--- config.mk ---
export PLATFORM = asap7
export DESIGN_NAME = ram2_index_reader
export DESIGN_NICKNAME = d
export VERILOG_FILES = /design/src/rtl/ram2_index_reader.sv
export SDC_FILE = /design/constraint.sdc
export NUM_CORES = 1
export LEC_CHECK = 0
export CAP_MARGIN = 20
export CORE_MARGIN = 1
export CORE_UTILIZATION = 63
export CORNER = BC
export CTS_BUF_LIST = BUFx4_ASAP7_75t_R BUFx8_ASAP7_75t_R BUFx16f_ASAP7_75t_R
export CTS_CLUSTER_DIAMETER = 25
export CTS_CLUSTER_SIZE = 10
export DETAILED_ROUTE_END_ITERATION = 7
export DONT_BUFFER_PORTS = 1
export GPL_ROUTABILITY_DRIVEN = 0
export PLACE_DENSITY = 0.81
export SLEW_MARGIN = 5
export SYNTH_ARGS = -nofsm -noshare
export SYNTH_HDL_FRONTEND = slang
export SYNTH_SLANG_ARGS = --single-unit
--- constraint.sdc ---
# times in ps, capacitances in fF
create_clock -name clk -period 260 [get_ports clk]
set_input_delay 13 -clock clk [delete_from_list [all_inputs] [get_ports clk]]
set_output_delay 13 -clock clk [all_outputs]
set_load 10 [all_outputs]
--- src/rtl/ram2_index_reader.sv ---
//==============================================================================
// Module      : ram2_index_reader
// Description : Decompress-side reader for the codebook-index RAM (RAM2).
//               For every image block it fetches the block's codebook index
//               from RAM2 and copies the matching codeword pixels from the
//               codebook RAM (RAM1) into the reconstructed-image RAM (RAM3).
//               RAM2 is only ever read.
// Revision    : 1.0 - initial release
//------------------------------------------------------------------------------
// Ports
//   clk      in   clock
//   rst      in   asynchronous active-high reset
//   start    in   begin decoding one image (sampled in IDLE only)
//   RAM2_A   out  index-RAM read address (block number)
//   RAM2_WE  out  index-RAM write enable, tied low
//   RAM2_Q   in   index-RAM read data
//   CB_A     out  codebook address = idx*BLOCK_PIX + pixel
//   CB_Q     in   codebook read data
//   RAM3_A   out  reconstructed-image write address
//   RAM3_D   out  reconstructed-image write data
//   RAM3_WE  out  reconstructed-image write enable
//   busy     out  high while an image is being decoded
//   done     out  one-cycle completion pulse
//==============================================================================
`default_nettype none

module ram2_index_reader #(
    parameter int ADDR_W     = 20,
    parameter int IDX_W      = 8,
    parameter int PIX_W      = 8,
    parameter int BLOCK_PIX  = 16,
    parameter int NUM_BLOCKS = 16384,
    parameter int RD_LAT     = 2
) (
    input  logic                                 clk,
    input  logic                                 rst,
    input  logic                                 start,
    output logic [ADDR_W-1:0]                    RAM2_A,
    output logic                                 RAM2_WE,
    input  logic [IDX_W-1:0]                     RAM2_Q,
    output logic [IDX_W+$clog2(BLOCK_PIX)-1:0]   CB_A,
    input  logic [PIX_W-1:0]                     CB_Q,
    output logic [ADDR_W-1:0]                    RAM3_A,
    output logic [PIX_W-1:0]                     RAM3_D,
    output logic                                 RAM3_WE,
    output logic                                 busy,
    output logic                                 done
);

    localparam int PIX_AW = $clog2(BLOCK_PIX);
    localparam int CNT_W  = $clog2(RD_LAT + 2);

    localparam logic [ADDR_W-1:0] C_LAST_BLK   = ADDR_W'(NUM_BLOCKS - 1);
    localparam logic [CNT_W-1:0]  C_WAIT_LAST  = CNT_W'(RD_LAT);
    localparam logic [CNT_W-1:0]  C_DRAIN_LAST = CNT_W'(RD_LAT + 1);
    localparam logic [PIX_AW-1:0] C_PIX_LAST   = PIX_AW'(BLOCK_PIX - 1);

    typedef enum logic [2:0] {
        S_IDLE  = 3'd0,
        S_FETCH = 3'd1,
        S_WAIT  = 3'd2,
        S_COPY  = 3'd3,
        S_DRAIN = 3'd4,
        S_DONE  = 3'd5
    } state_t;

    state_t                         state_q;
    logic [ADDR_W-1:0]              blk_q;
    logic [PIX_AW-1:0]              pix_q;
    logic [IDX_W-1:0]               idx_q;
    logic [CNT_W-1:0]               cnt_q;
    logic [ADDR_W-1:0]              ram2_a_q;
    logic [IDX_W+PIX_AW-1:0]        cb_a_q;
    logic                           busy_q;
    logic                           done_q;

    // Write pipeline: one stage per cycle of codebook read latency, each
    // carrying "this slot holds a pixel" and the pixel offset inside the block.
    logic [RD_LAT-1:0]              dl_v_q;
    logic [PIX_AW-1:0]              dl_p_q [RD_LAT];
    logic [ADDR_W-1:0]              ram3_a_q;
    logic [PIX_W-1:0]               ram3_d_q;
    logic                           ram3_we_q;

    logic [ADDR_W-1:0]              w_ram3_a;

    // blk*BLOCK_PIX + p as a shift/concatenation, truncated to ADDR_W.
    assign w_ram3_a = {blk_q[ADDR_W-PIX_AW-1:0], dl_p_q[RD_LAT-1]};

    //--------------------------------------------------------------------------
    // Block sequencer
    //--------------------------------------------------------------------------
    always_ff @(posedge clk or posedge rst) begin
        if (rst) begin
            state_q  <= S_IDLE;
            blk_q    <= '0;
            pix_q    <= '0;
            idx_q    <= '0;
            cnt_q    <= '0;
            ram2_a_q <= '0;
            cb_a_q   <= '0;
            busy_q   <= 1'b0;
            done_q   <= 1'b0;
        end else begin
            case (state_q)
                S_IDLE: begin
                    if (start) begin
                        blk_q    <= '0;
                        ram2_a_q <= '0;
                        busy_q   <= 1'b1;
                        state_q  <= S_FETCH;
                    end
                end

                // Address has been on RAM2_A since the previous edge.
                S_FETCH: begin
                    cnt_q   <= CNT_W'(1);
                    state_q <= S_WAIT;
                end

                // RAM2_Q is valid in the cycle where cnt_q reaches RD_LAT.
                S_WAIT: begin
                    if (cnt_q == C_WAIT_LAST) begin
                        idx_q   <= RAM2_Q;
                        cb_a_q  <= {RAM2_Q, {PIX_AW{1'b0}}};
                        pix_q   <= PIX_AW'(1);
                        state_q <= S_COPY;
                    end else begin
                        cnt_q <= cnt_q + CNT_W'(1);
                    end
                end

                // One codebook address per cycle; leave once the last pixel
                // address of the codeword is on the bus.
                S_COPY: begin
                    if (cb_a_q[PIX_AW-1:0] == C_PIX_LAST) begin
                        cnt_q   <= CNT_W'(1);
                        state_q <= S_DRAIN;
                    end else begin
                        cb_a_q <= {idx_q, pix_q};
                        pix_q  <= pix_q + PIX_AW'(1);
                    end
                end

                // Let the outstanding codebook reads reach RAM3.
                S_DRAIN: begin
                    if (cnt_q == C_DRAIN_LAST) begin
                        if (blk_q == C_LAST_BLK) begin
                            busy_q  <= 1'b0;
                            done_q  <= 1'b1;
                            state_q <= S_DONE;
                        end else begin
                            blk_q    <= blk_q + ADDR_W'(1);
                            ram2_a_q <= blk_q + ADDR_W'(1);
                            state_q  <= S_FETCH;
                        end
                    end else begin
                        cnt_q <= cnt_q + CNT_W'(1);
                    end
                end

                // start is deliberately not sampled here; a held start is
                // seen one cycle later in IDLE.
                S_DONE: begin
                    done_q  <= 1'b0;
                    state_q <= S_IDLE;
                end

                default: begin
                    state_q <= S_IDLE;
                end
            endcase
        end
    end

    //--------------------------------------------------------------------------
    // Codebook-read to RAM3-write pipeline
    //--------------------------------------------------------------------------
    always_ff @(posedge clk or posedge rst) begin
        if (rst) begin
            dl_v_q    <= '0;
            for (int k = 0; k < RD_LAT; k++) begin
                dl_p_q[k] <= '0;
            end
            ram3_a_q  <= '0;
            ram3_d_q  <= '0;
            ram3_we_q <= 1'b0;
        end else begin
            // CB_A carries a real pixel address exactly in the COPY cycles.
            dl_v_q[0] <= (state_q == S_COPY);
            dl_p_q[0] <= cb_a_q[PIX_AW-1:0];
            for (int k = 1; k < RD_LAT; k++) begin
                dl_v_q[k] <= dl_v_q[k-1];
                dl_p_q[k] <= dl_p_q[k-1];
            end

            ram3_we_q <= dl_v_q[RD_LAT-1];
            if (dl_v_q[RD_LAT-1]) begin
                ram3_a_q <= w_ram3_a;
                ram3_d_q <= CB_Q;
            end
        end
    end

    assign RAM2_A  = ram2_a_q;
    assign RAM2_WE = 1'b0;
    assign CB_A    = cb_a_q;
    assign RAM3_A  = ram3_a_q;
    assign RAM3_D  = ram3_d_q;
    assign RAM3_WE = ram3_we_q;
    assign busy    = busy_q;
    assign done    = done_q;

endmodule

`default_nettype wire
==> impl_metrics.tcl, run 1 <==
set metrics [dict create \
    min_period_over_period_pct 87.9 \
    cts_root_buf "BUFx4" \
    crit_chain "INVx1 > AND4x1 > OR2x2 > OA211x2 > AO21x1" \
    die_x_um 12.0 \
    cts_tree "built" \
    max_freq_ghz 4.37 \
    rsz0062_at_grt "false" \
    clock-skew-final_ps 4.01 \
    max-vdd-ir-drop_mv 5.37 \
    wirelength_mm 1.19 \
    vias 4399 \
    cp_slowest_cell "DFFASRHQNx1" \
    firstDrtPassIters 4 \
    routedWlPerCell_um 1.80 \
    p_per_area_mw_per_mm2 10600 \
    synth_warnings 1 \
    vias_per_cell 6.66 \
    fillCellCount 465 \
    worst_path_dominant_cell_family "simple AND/OR/NAND/NOR gates" \
    crit_required_ps 296 \
    endpoint_kind "register" \
    maxSlewHeadroom_pct 65.3 \
    clock_latency_ps 49 \
    clkTransAtPathRegs_ps 24 \
    track_usage_pct 10.0 \
    grt_pass1_vias 4157 \
    synth.distinct_cells 37 \
    path_max_fanout 13 \
    tns_ps 0 \
    overflow 0 \
    synthCells 429 \
    max_cap_violations 0 \
    antennaDiodeCount 0 \
    synth_comb_area_leader "simple AND/OR/NAND/NOR gates" \
    slew_viol_final 0 \
    dp.cells 575 \
    setup_viol 0 \
    p_leak_uw 0.0392 \
    ys_seq_elements 90 \
    dieArea_sq_um 144 \
    grt_first_pass_wirelength_mm 1.95 \
    period_needed_ps 229 \
    stdcell_count 661 \
    htreeDepth 3 \
    start_kind "register" \
    core_area_sq_um 96.6 \
    seq_area_frac_synth_pct 54.2 \
    worstMarginPinSlew_ps 111 \
    yosys.area_share.simple_pct 18.3 \
    hold_viol_final 0 \
    fp.dieH_um 12.0 \
    cts_buffers 9 \
    worstHoldPathType "in -> reg" \
    drc 0 \
    ios 83 \
    synth_xor_area_share_pct 0.764 \
    synth-compound-area-share_pct 18.2 \
    row_count 36 \
    nets 603 \
    final_cell_mix "90 x DFFASRHQNx1, 90 x TIEHIx1, 78 x INVx1, 70 x BUFx2, 46 x NAND2x1" \
    worst-setup-path-type "reg -> reg" \
    synthAdderAreaFrac_pct 0 \
    postRouteAntennaNets 0 \
    status "completed" \
    crit_path_max_incr_delay_ps 65 \
    clkSinkCount 90 \
    area_growth_pct 19.3 \
    grt_max_degree 59 \
    path_buf_inv 1 \
    port_buffers 0 \
    hpwl_um 803 \
    clk_path_buf_depth 2 \
    drtIter0Drc 121 \
    drive_gt1_share_pct 28.5 \
    netlist_area_sq_um 62.9 \
    crit_arrival_ps 265 \
    start_util_pct 65.2 \
    syn_area_per_cell_sq_um 0.147 \
]
==> report_power, final <==
part           total [uW]  switching [uW]  internal, uW
registers             397            3.82           394
logic                82.5            54.6          27.9
clock network         314             206           107
total                 794             265           529
==> cell usage after synthesis, drive strengths merged <==
library cell,n,area (sq um)
OA211,8,0.933
OAI21,9,1.05
AO21,33,2.90
OR3,19,1.72
OR2,3,0.321
AND2,13,1.14
OAI22,4,0.583
NAND2,46,4.02
AOI22,1,0.146
OR5,4,0.467
AOI211,1,0.175
AND3,4,0.350
NOR3,1,0.160
OA222,1,0.175
XNOR2,2,0.321
AOI21,10,1.17
BUF,22,1.75
TIELO,1,0.0437
AO32,1,0.117
AND4,6,0.612
OR4,15,1.56
TIEHI,1,0.0437
AO221,1,0.146
OA21,40,4.08
INV,80,3.51
AND5,4,0.467
DFFASRHQN,90,34.1
NOR2,8,0.700
XOR2,1,0.160
==> layer usage <==
metal	routed length, um	GRT usage [%]	vias up
M3	628	21.5	346
M7	0	0	-
M6	0	0	0
M2	389	20.8	2372
M4	137	4.24	56
M1	-	-	1625
M5	38	2.47	0
==> worst register-to-register path, delay by kind of cell (launching register included) <==
kind            cells  stage delay [ps]
simple gates        2               87
buf+inv             1               26
flops               1               65
compound gates      2               38
==> cell type report <==
cell class                      count  area, sq um  share of cell area [%]
Sequential cell                    90         34.1                    45.4
Clock inverter                      7         1.17                    1.55
Tie cell                           91         3.98                    5.30
Multi-Input combinational cell    235         23.5                    31.2
Inverter                           80         3.53                    4.70
Clock buffer                        9        0.919                    1.22
Tap cell                           72         2.10                    2.80
Timing Repair Buffer               77         5.83                    7.76
==> path summary, 6_finish.rpt <==
check,depth (start not counted),end,start,slack (ps)
hold reg to reg,1,dl_p_q[0],dl_p_q[4],31
setup reg to reg,5,CB_A[7],state_q[0],31
min in group asynchronous,5,dl_p_q[4],rst,9
setup / recovery,5,CB_A[7],state_q[0],31
max in group asynchronous,5,RAM3_A[12],rst,210
hold / removal,4,CB_A[4],RAM2_Q[0],5
==> state kept, by name (all words and copies together) (netlist names) <==
signal,count
cnt_q,2
RAM2_A,20
dl_v_q,2
state_q,3
done,1
RAM3_A,20
busy,1
CB_A,12
idx_q,8
RAM3_D,8
pix_q,4
dl_p_q,8
RAM3_WE,1
==> through the flow <==
step | total power (uW) | setup slack (ps) | utilization, % | hold WS (ps) | cell area (sq um)
3_3_place_gp | 467 | 42.3 | 70.3 | 15.4 | 67.9
5_1_grt | 815 | 24.3 | 77.8 | 3.94 | 75.1
4_1_cts | 792 | 33.5 | 77.7 | 0.629 | 75.0
6_report | 794 | 31.4 | 77.8 | 4.99 | 75.1
2_1_floorplan | 466 | 36.7 | - | 15.3 | 66.8
3_5_place_dp | 467 | 38.5 | 70.3 | 15.5 | 67.9
==> logic make-up (layout without fill, tap and decap cells) <==
kind of cell	after synthesis	in the layout
AND/OR/NAND/NOR	123	123
buffers and inverters	102	173
XOR/XNOR	3	3
AO/OA/AOI/OAI	109	109
other	2	91
flip-flops	90	90
==> what timing repair did <==
action / 4_1_cts / 5_1_grt
endpoints found under the hold margin: 60 / 1
gates resized for setup: 0 / 0
setup buffers: 0 / 0
hold buffers: 69 / 1
Power figures use the tool's default switching activity.
==> run 2: changes to the inputs <==
Clock period 260 ps to 225 ps, I/O delays scaled along.
==> run 2 against run 1 <==
Effect of this change:
- worst hold slack lost 3.7 ps
- sequential power up 16%
- flip-flop and latch count did not move
- clock skew is 0.39 ps lower
- count of clock-buffer cells in the layout up 2
- clock power is 6.4% higher
- final cell count increased by 3.0%
- setup slack worse by 26 ps
- non-clock buffer count increased by 21
- combinational power rose by 16%
- sequential share of layout area shrank 0.81 points
- largest power group unchanged
- register-to-register slack worse by 26 ps
==> impl_metrics.tcl, run 2 (synthesis gave the netlist of run 1 again) <==
set metrics [dict create \
    grt_pass1_vias 4232 \
    place_ws_ps 10.3 \
    p_per_area_mw_per_mm2 11600 \
    vias_per_cell 6.59 \
    min_period_over_period_pct 97.6 \
    final_cell_mix "90 x DFFASRHQNx1, 90 x TIEHIx1, 78 x INVx1, 68 x BUFx2, 46 x NAND2x1" \
    grt_max_degree 37 \
    fillCellCount 429 \
    antennaDiodeCount 0 \
    worst-setup-path-type "reg -> reg" \
    grt_first_pass_wirelength_mm 1.98 \
    overflow 0 \
    worstMarginPinSlew_ps 102 \
    postRouteAntennaNets 0 \
    sw_frac_of_total_pct 30.7 \
    hpwl_um 831 \
    worstHoldEndpoint "state_q[2]" \
    setup_slack_ps 5.29 \
    port_buffers 0 \
    row_count 36 \
    hold_viol_final 0 \
    cpMostUsedCell "BUFx3" \
    dieArea_sq_um 144 \
    crit_path_max_incr_delay_ps 58 \
    r2r_start "state_q[2]" \
    drtIter0Drc 89 \
    endpoint_kind "register" \
    path_max_fanout 18 \
    slew_viol_final 0 \
    stdcell_count 681 \
    clock_power_share_pct 37.6 \
    drc 0 \
    pwr-share-comb_pct 10.7 \
    period_needed_ps 220 \
    start_kind "register" \
    crit_required_ps 261 \
    p_seq_share_pct 51.7 \
    postPlaceCellArea_sq_um 69.9 \
    crit_arrival_ps 256 \
    r2r_slack_ps 5 \
    reg2reg_depth 7 \
    clk_path_buf_depth 2 \
    setup_viol 0 \
    design_area_sq_um 76.5 \
    crit_chain "INVx1 > BUFx3 > OR4x1 > BUFx3 > NAND2x1 > OA21x2 > BUFx2" \
    max_cap_violations 0 \
    wirelength_mm 1.20 \
    cts_buffers 9 \
    tns_ps 0 \
    routedWlPerCell_um 1.77 \
    track_usage_pct 10.3 \
    hold_path_depth 5 \
    status "completed" \
    cts_root_buf "BUFx4" \
    p_int_uw 616 \
    worstHoldPathType "in -> reg" \
    die_x_um 12.0 \
    clock-skew-final_ps 3.62 \
    hold_path.startpoint "start" \
    max_freq_ghz 4.55 \
    ios 83 \
    dp.cells 597 \
    clkTransAtPathRegs_ps 19 \
    fp.dieH_um 12.0 \
    clkSinkCount 90 \
    r2r-end "idx_q[2]" \
    htreeDepth 3 \
    maxSlewHeadroom_pct 68.2 \
    cp_slowest_cell "DFFASRHQNx1" \
    rsz0062_at_grt "false" \
    switching_power_uw 273 \
    nets 624 \
    core_area_sq_um 96.6 \
    vias 4488 \
    clock_latency_ps 48 \
    firstDrtPassIters 4 \
    area_growth_pct 21.5 \
    max-vdd-ir-drop_mv 5.08 \
    start_util_pct 65.2 \
    cts_tree "built" \
    drive_gt1_share_pct 30.9 \
    p_leak_uw 0.0420 \
    ctsResizeCount 0 \
]
-- run 2: changes by cell type in the layout (fill, tap and decap cells not counted), sizes merged --
cell | previous run | this run
BUF | 86 | 109
CKINVDC | 2 | 0
INV | 85 | 84
-- run 2: critical path, delay by kind of cell, from the launching register on --
family	cells	cell delay [ps]
AND/OR/NAND/NOR	2	40
AO/OA/AOI/OAI	1	17
flip-flops	1	58
buffers and inverters	4	85
-- run 2: layout make-up --
cell class                      instances  area [sq um]  share of cell area [%]
Clock buffer                           11          1.12                    1.47
Clock inverter                          4         0.350                   0.457
Inverter                               80          3.53                    4.61
Multi-Input combinational cell        235          23.5                    30.7
Sequential cell                        90          34.1                    44.6
Tap cell                               72          2.10                    2.74
Tie cell                               91          3.98                    5.20
Timing Repair Buffer                   98          7.81                    10.2
-- run 2: metrics by stage --
stage | util [%] | total power [uW] | hold WS, ps
after floorplan | - | 539 | 13.5
after global placement | 72.4 | 540 | 13.7
after detailed placement | 72.4 | 540 | 13.8
after CTS | 78.8 | 887 | 0.00844
after global routing | 79.2 | 911 | 0.890
final | 79.2 | 889 | 1.31
-- run 2: power groups by stage --
stage	Sequential (uW)	Combinational, uW	Clock, uW
6_report	460	95.4	334
5_1_grt	460	99.1	352
4_1_cts	460	92.1	335
3_5_place_dp	474	66.8	0
3_3_place_gp	473	66.3	0
2_1_floorplan	477	61.9	0
-- run 2: metal layers --
metal	global-route usage [%]	share of wire, %	routed length [um]
M3	22.0	52	631
M6	0	0	0
M2	21.3	33	392
M5	2.67	3.5	42
M7	0	0	0
M4	4.21	11	137
-- run 2: timing repair --
| item | CTS | global route |
|---|---|---|
| hold buffers | 65 | 3 |
| hold endpoints to repair | 51 | 3 |
| setup buffers | 0 | 1 |
| setup endpoints to repair | 0 | 2 |
-- run 2: how the worst max path moves through the flow --
stage                 endpoint  startpoint  slack (ps)  cells past startpoint
floorplan           RAM2_A[19]   RAM2_A[1]           2                      6
global placement    RAM2_A[19]   RAM2_A[4]          13                      5
detailed placement  RAM2_A[19]   RAM2_A[4]          10                      5
CTS                 RAM2_A[19]   RAM2_A[3]           8                      5
global route          idx_q[2]  state_q[2]           2                      7
finish                idx_q[2]  state_q[2]           5                      7
==> run 3: changes to the inputs <==
Settings changed: RECOVER_POWER set to 100.
==> run 3 against run 2 <==
Effect of this change:
- combinational power down 0.8%
- global-route usage stayed put
- register-to-register slack about the same
- total power fell by 0.17%
- flip-flop and latch count did not move
- clock skew shrank 0.24 ps
- worst hold slack improved by 0.86 ps
- largest power group unchanged
- highest routed layer unchanged
==> impl_metrics.tcl, run 3 (synthesis gave the netlist of run 1 again) <==
set metrics [dict create \
    max_freq_ghz 4.55 \
    p_int_uw 615 \
    setup_viol 0 \
    firstDrtPassIters 4 \
    row_count 36 \
    final_cell_mix "90 x DFFASRHQNx1, 90 x TIEHIx1, 86 x BUFx2, 79 x INVx1, 46 x NAND2x1" \
    sw_frac_of_total_pct 30.7 \
    final_core_util_pct 78.7 \
    crit_path_max_incr_delay_ps 58 \
    p_leak_uw 0.0409 \
    clkSinkCount 90 \
    multi_input_area_sq_um 23.5 \
    crit_required_ps 260 \
    crit_arrival_ps 255 \
    pwr-share-comb_pct 10.7 \
    clock_power_share_pct 37.5 \
    drive_gt1_share_pct 30.7 \
    nets 624 \
    worst_path_dominant_cell_family "buffers and inverters" \
    vias_per_cell 6.60 \
    cts_root_buf "BUFx4" \
    hold_ws_ps 2.17 \
    clkTransAtPathRegs_ps 20 \
    maxSlewHeadroom_pct 63.6 \
    start_util_pct 65.2 \
    endpoint_kind "register" \
    cpMostUsedCell "BUFx3" \
    period_needed_ps 220 \
    clk_path_buf_depth 2 \
    worstMarginPinSlew_ps 117 \
    hpwl_um 831 \
    switching_power_uw 272 \
    dieArea_sq_um 144 \
    vias 4497 \
    area_growth_pct 20.8 \
    fp.dieH_um 12.0 \
    p_per_area_mw_per_mm2 11700 \
    antennaDiodeCount 0 \
    track_usage_pct 10.3 \
    grt_first_pass_wirelength_mm 1.98 \
    worst-setup-path-type "reg -> reg" \
    overflow 0 \
    fillCellCount 444 \
    clock-skew-final_ps 3.37 \
    postRouteAntennaNets 0 \
    grt_pass1_vias 4232 \
    cts_tree "built" \
    port_buffers 0 \
    slew_viol_final 0 \
    m2_length_um 398 \
    die_x_um 12.0 \
    path_max_fanout 18 \
    tns_ps 0 \
    ios 83 \
    drc 0 \
    path_buf_inv 4 \
    ff_latch_area_sq_um 34.1 \
    status "completed" \
    max-vdd-ir-drop_mv 5.07 \
    routedWlPerCell_um 1.78 \
    cp_slowest_cell "DFFASRHQNx1" \
    start_kind "register" \
    crit_chain "INVx1 > BUFx3 > OR4x1 > BUFx3 > NAND2x1 > OA21x2 > BUFx2" \
    max_cap_violations 0 \
    cts_buffers 9 \
    worstHoldPathType "in -> reg" \
    grt_max_degree 37 \
    p_seq_share_pct 51.8 \
    wl_m4_um 129 \
    wirelength_mm 1.21 \
    core_area_sq_um 96.6 \
    hold_viol_final 0 \
    min_period_over_period_pct 97.8 \
    drtIter0Drc 117 \
    htreeDepth 3 \
    rsz0062_at_grt "false" \
    wl_m3_um 641 \
    clock_latency_ps 48 \
]
[run 3: cell count changes in the layout (fill, tap and decap cells not counted)]
cell    change
BUFx2      +18
BUFx3      -15
BUFx6f      -3
INVx1       +1
INVx2       -1
[run 3: final timing paths]
path,from,slack [ps],to,cells past startpoint
min in group asynchronous,rst,17,dl_p_q[3],5
max reg2reg,state_q[2],5,idx_q[2],7
min,RAM2_Q[2],2,idx_q[2],4
max in group asynchronous,rst,166,RAM2_A[7],5
max,state_q[2],5,idx_q[2],7
min reg2reg,dl_p_q[4],30,dl_p_q[0],1
[run 3: area by class of cell]
class,count,share of cell area (%)
well taps,72,2.76
inverters,80,4.62
clock buffers,11,1.48
multi-input cells,235,30.9
clock inverters,4,0.460
tie cells,91,5.23
flip-flops and latches,90,44.9
repair buffers,98,9.70
[run 3: power by group through the flow]
stage	clock, uW	sequential [uW]	combinational (uW)
floorplan	0	477	61.9
global placement	0	473	66.3
detailed placement	0	474	66.8
CTS	335	460	92.1
global route	352	460	98.2
finish	333	460	94.6
[run 3: tightest hold or removal path: stages]
cell	delay, ps
BUFx2	10
BUFx2	13
OA21x2	16
BUFx2	13
[run 3: what timing repair did]
action,CTS,global route
hold buffers,65,3
hold endpoints to repair,51,3
setup endpoints to repair,0,2
gates resized for setup,0,0
setup buffers,0,1
[run 3: layer usage]
metal | track usage [%] | share of wire, % | up-vias
M7 | 0 | 0 | -
M6 | 0 | 0 | 0
M5 | 2.67 | 3.5 | 0
M4 | 4.21 | 11 | 59
M3 | 22.0 | 53 | 300
M2 | 21.3 | 33 | 2472
M1 | - | - | 1666
[run 3: metrics by stage]
stage	cells	total power, uW	setup slack, ps	instance area (sq um)
after floorplan	518	539	1.66	66.8
after global routing	681	911	2.21	76.0
final	681	887	5.06	76.0
after CTS	677	887	8.29	76.1
after global placement	597	540	13.3	69.9
after detailed placement	597	540	10.3	69.9
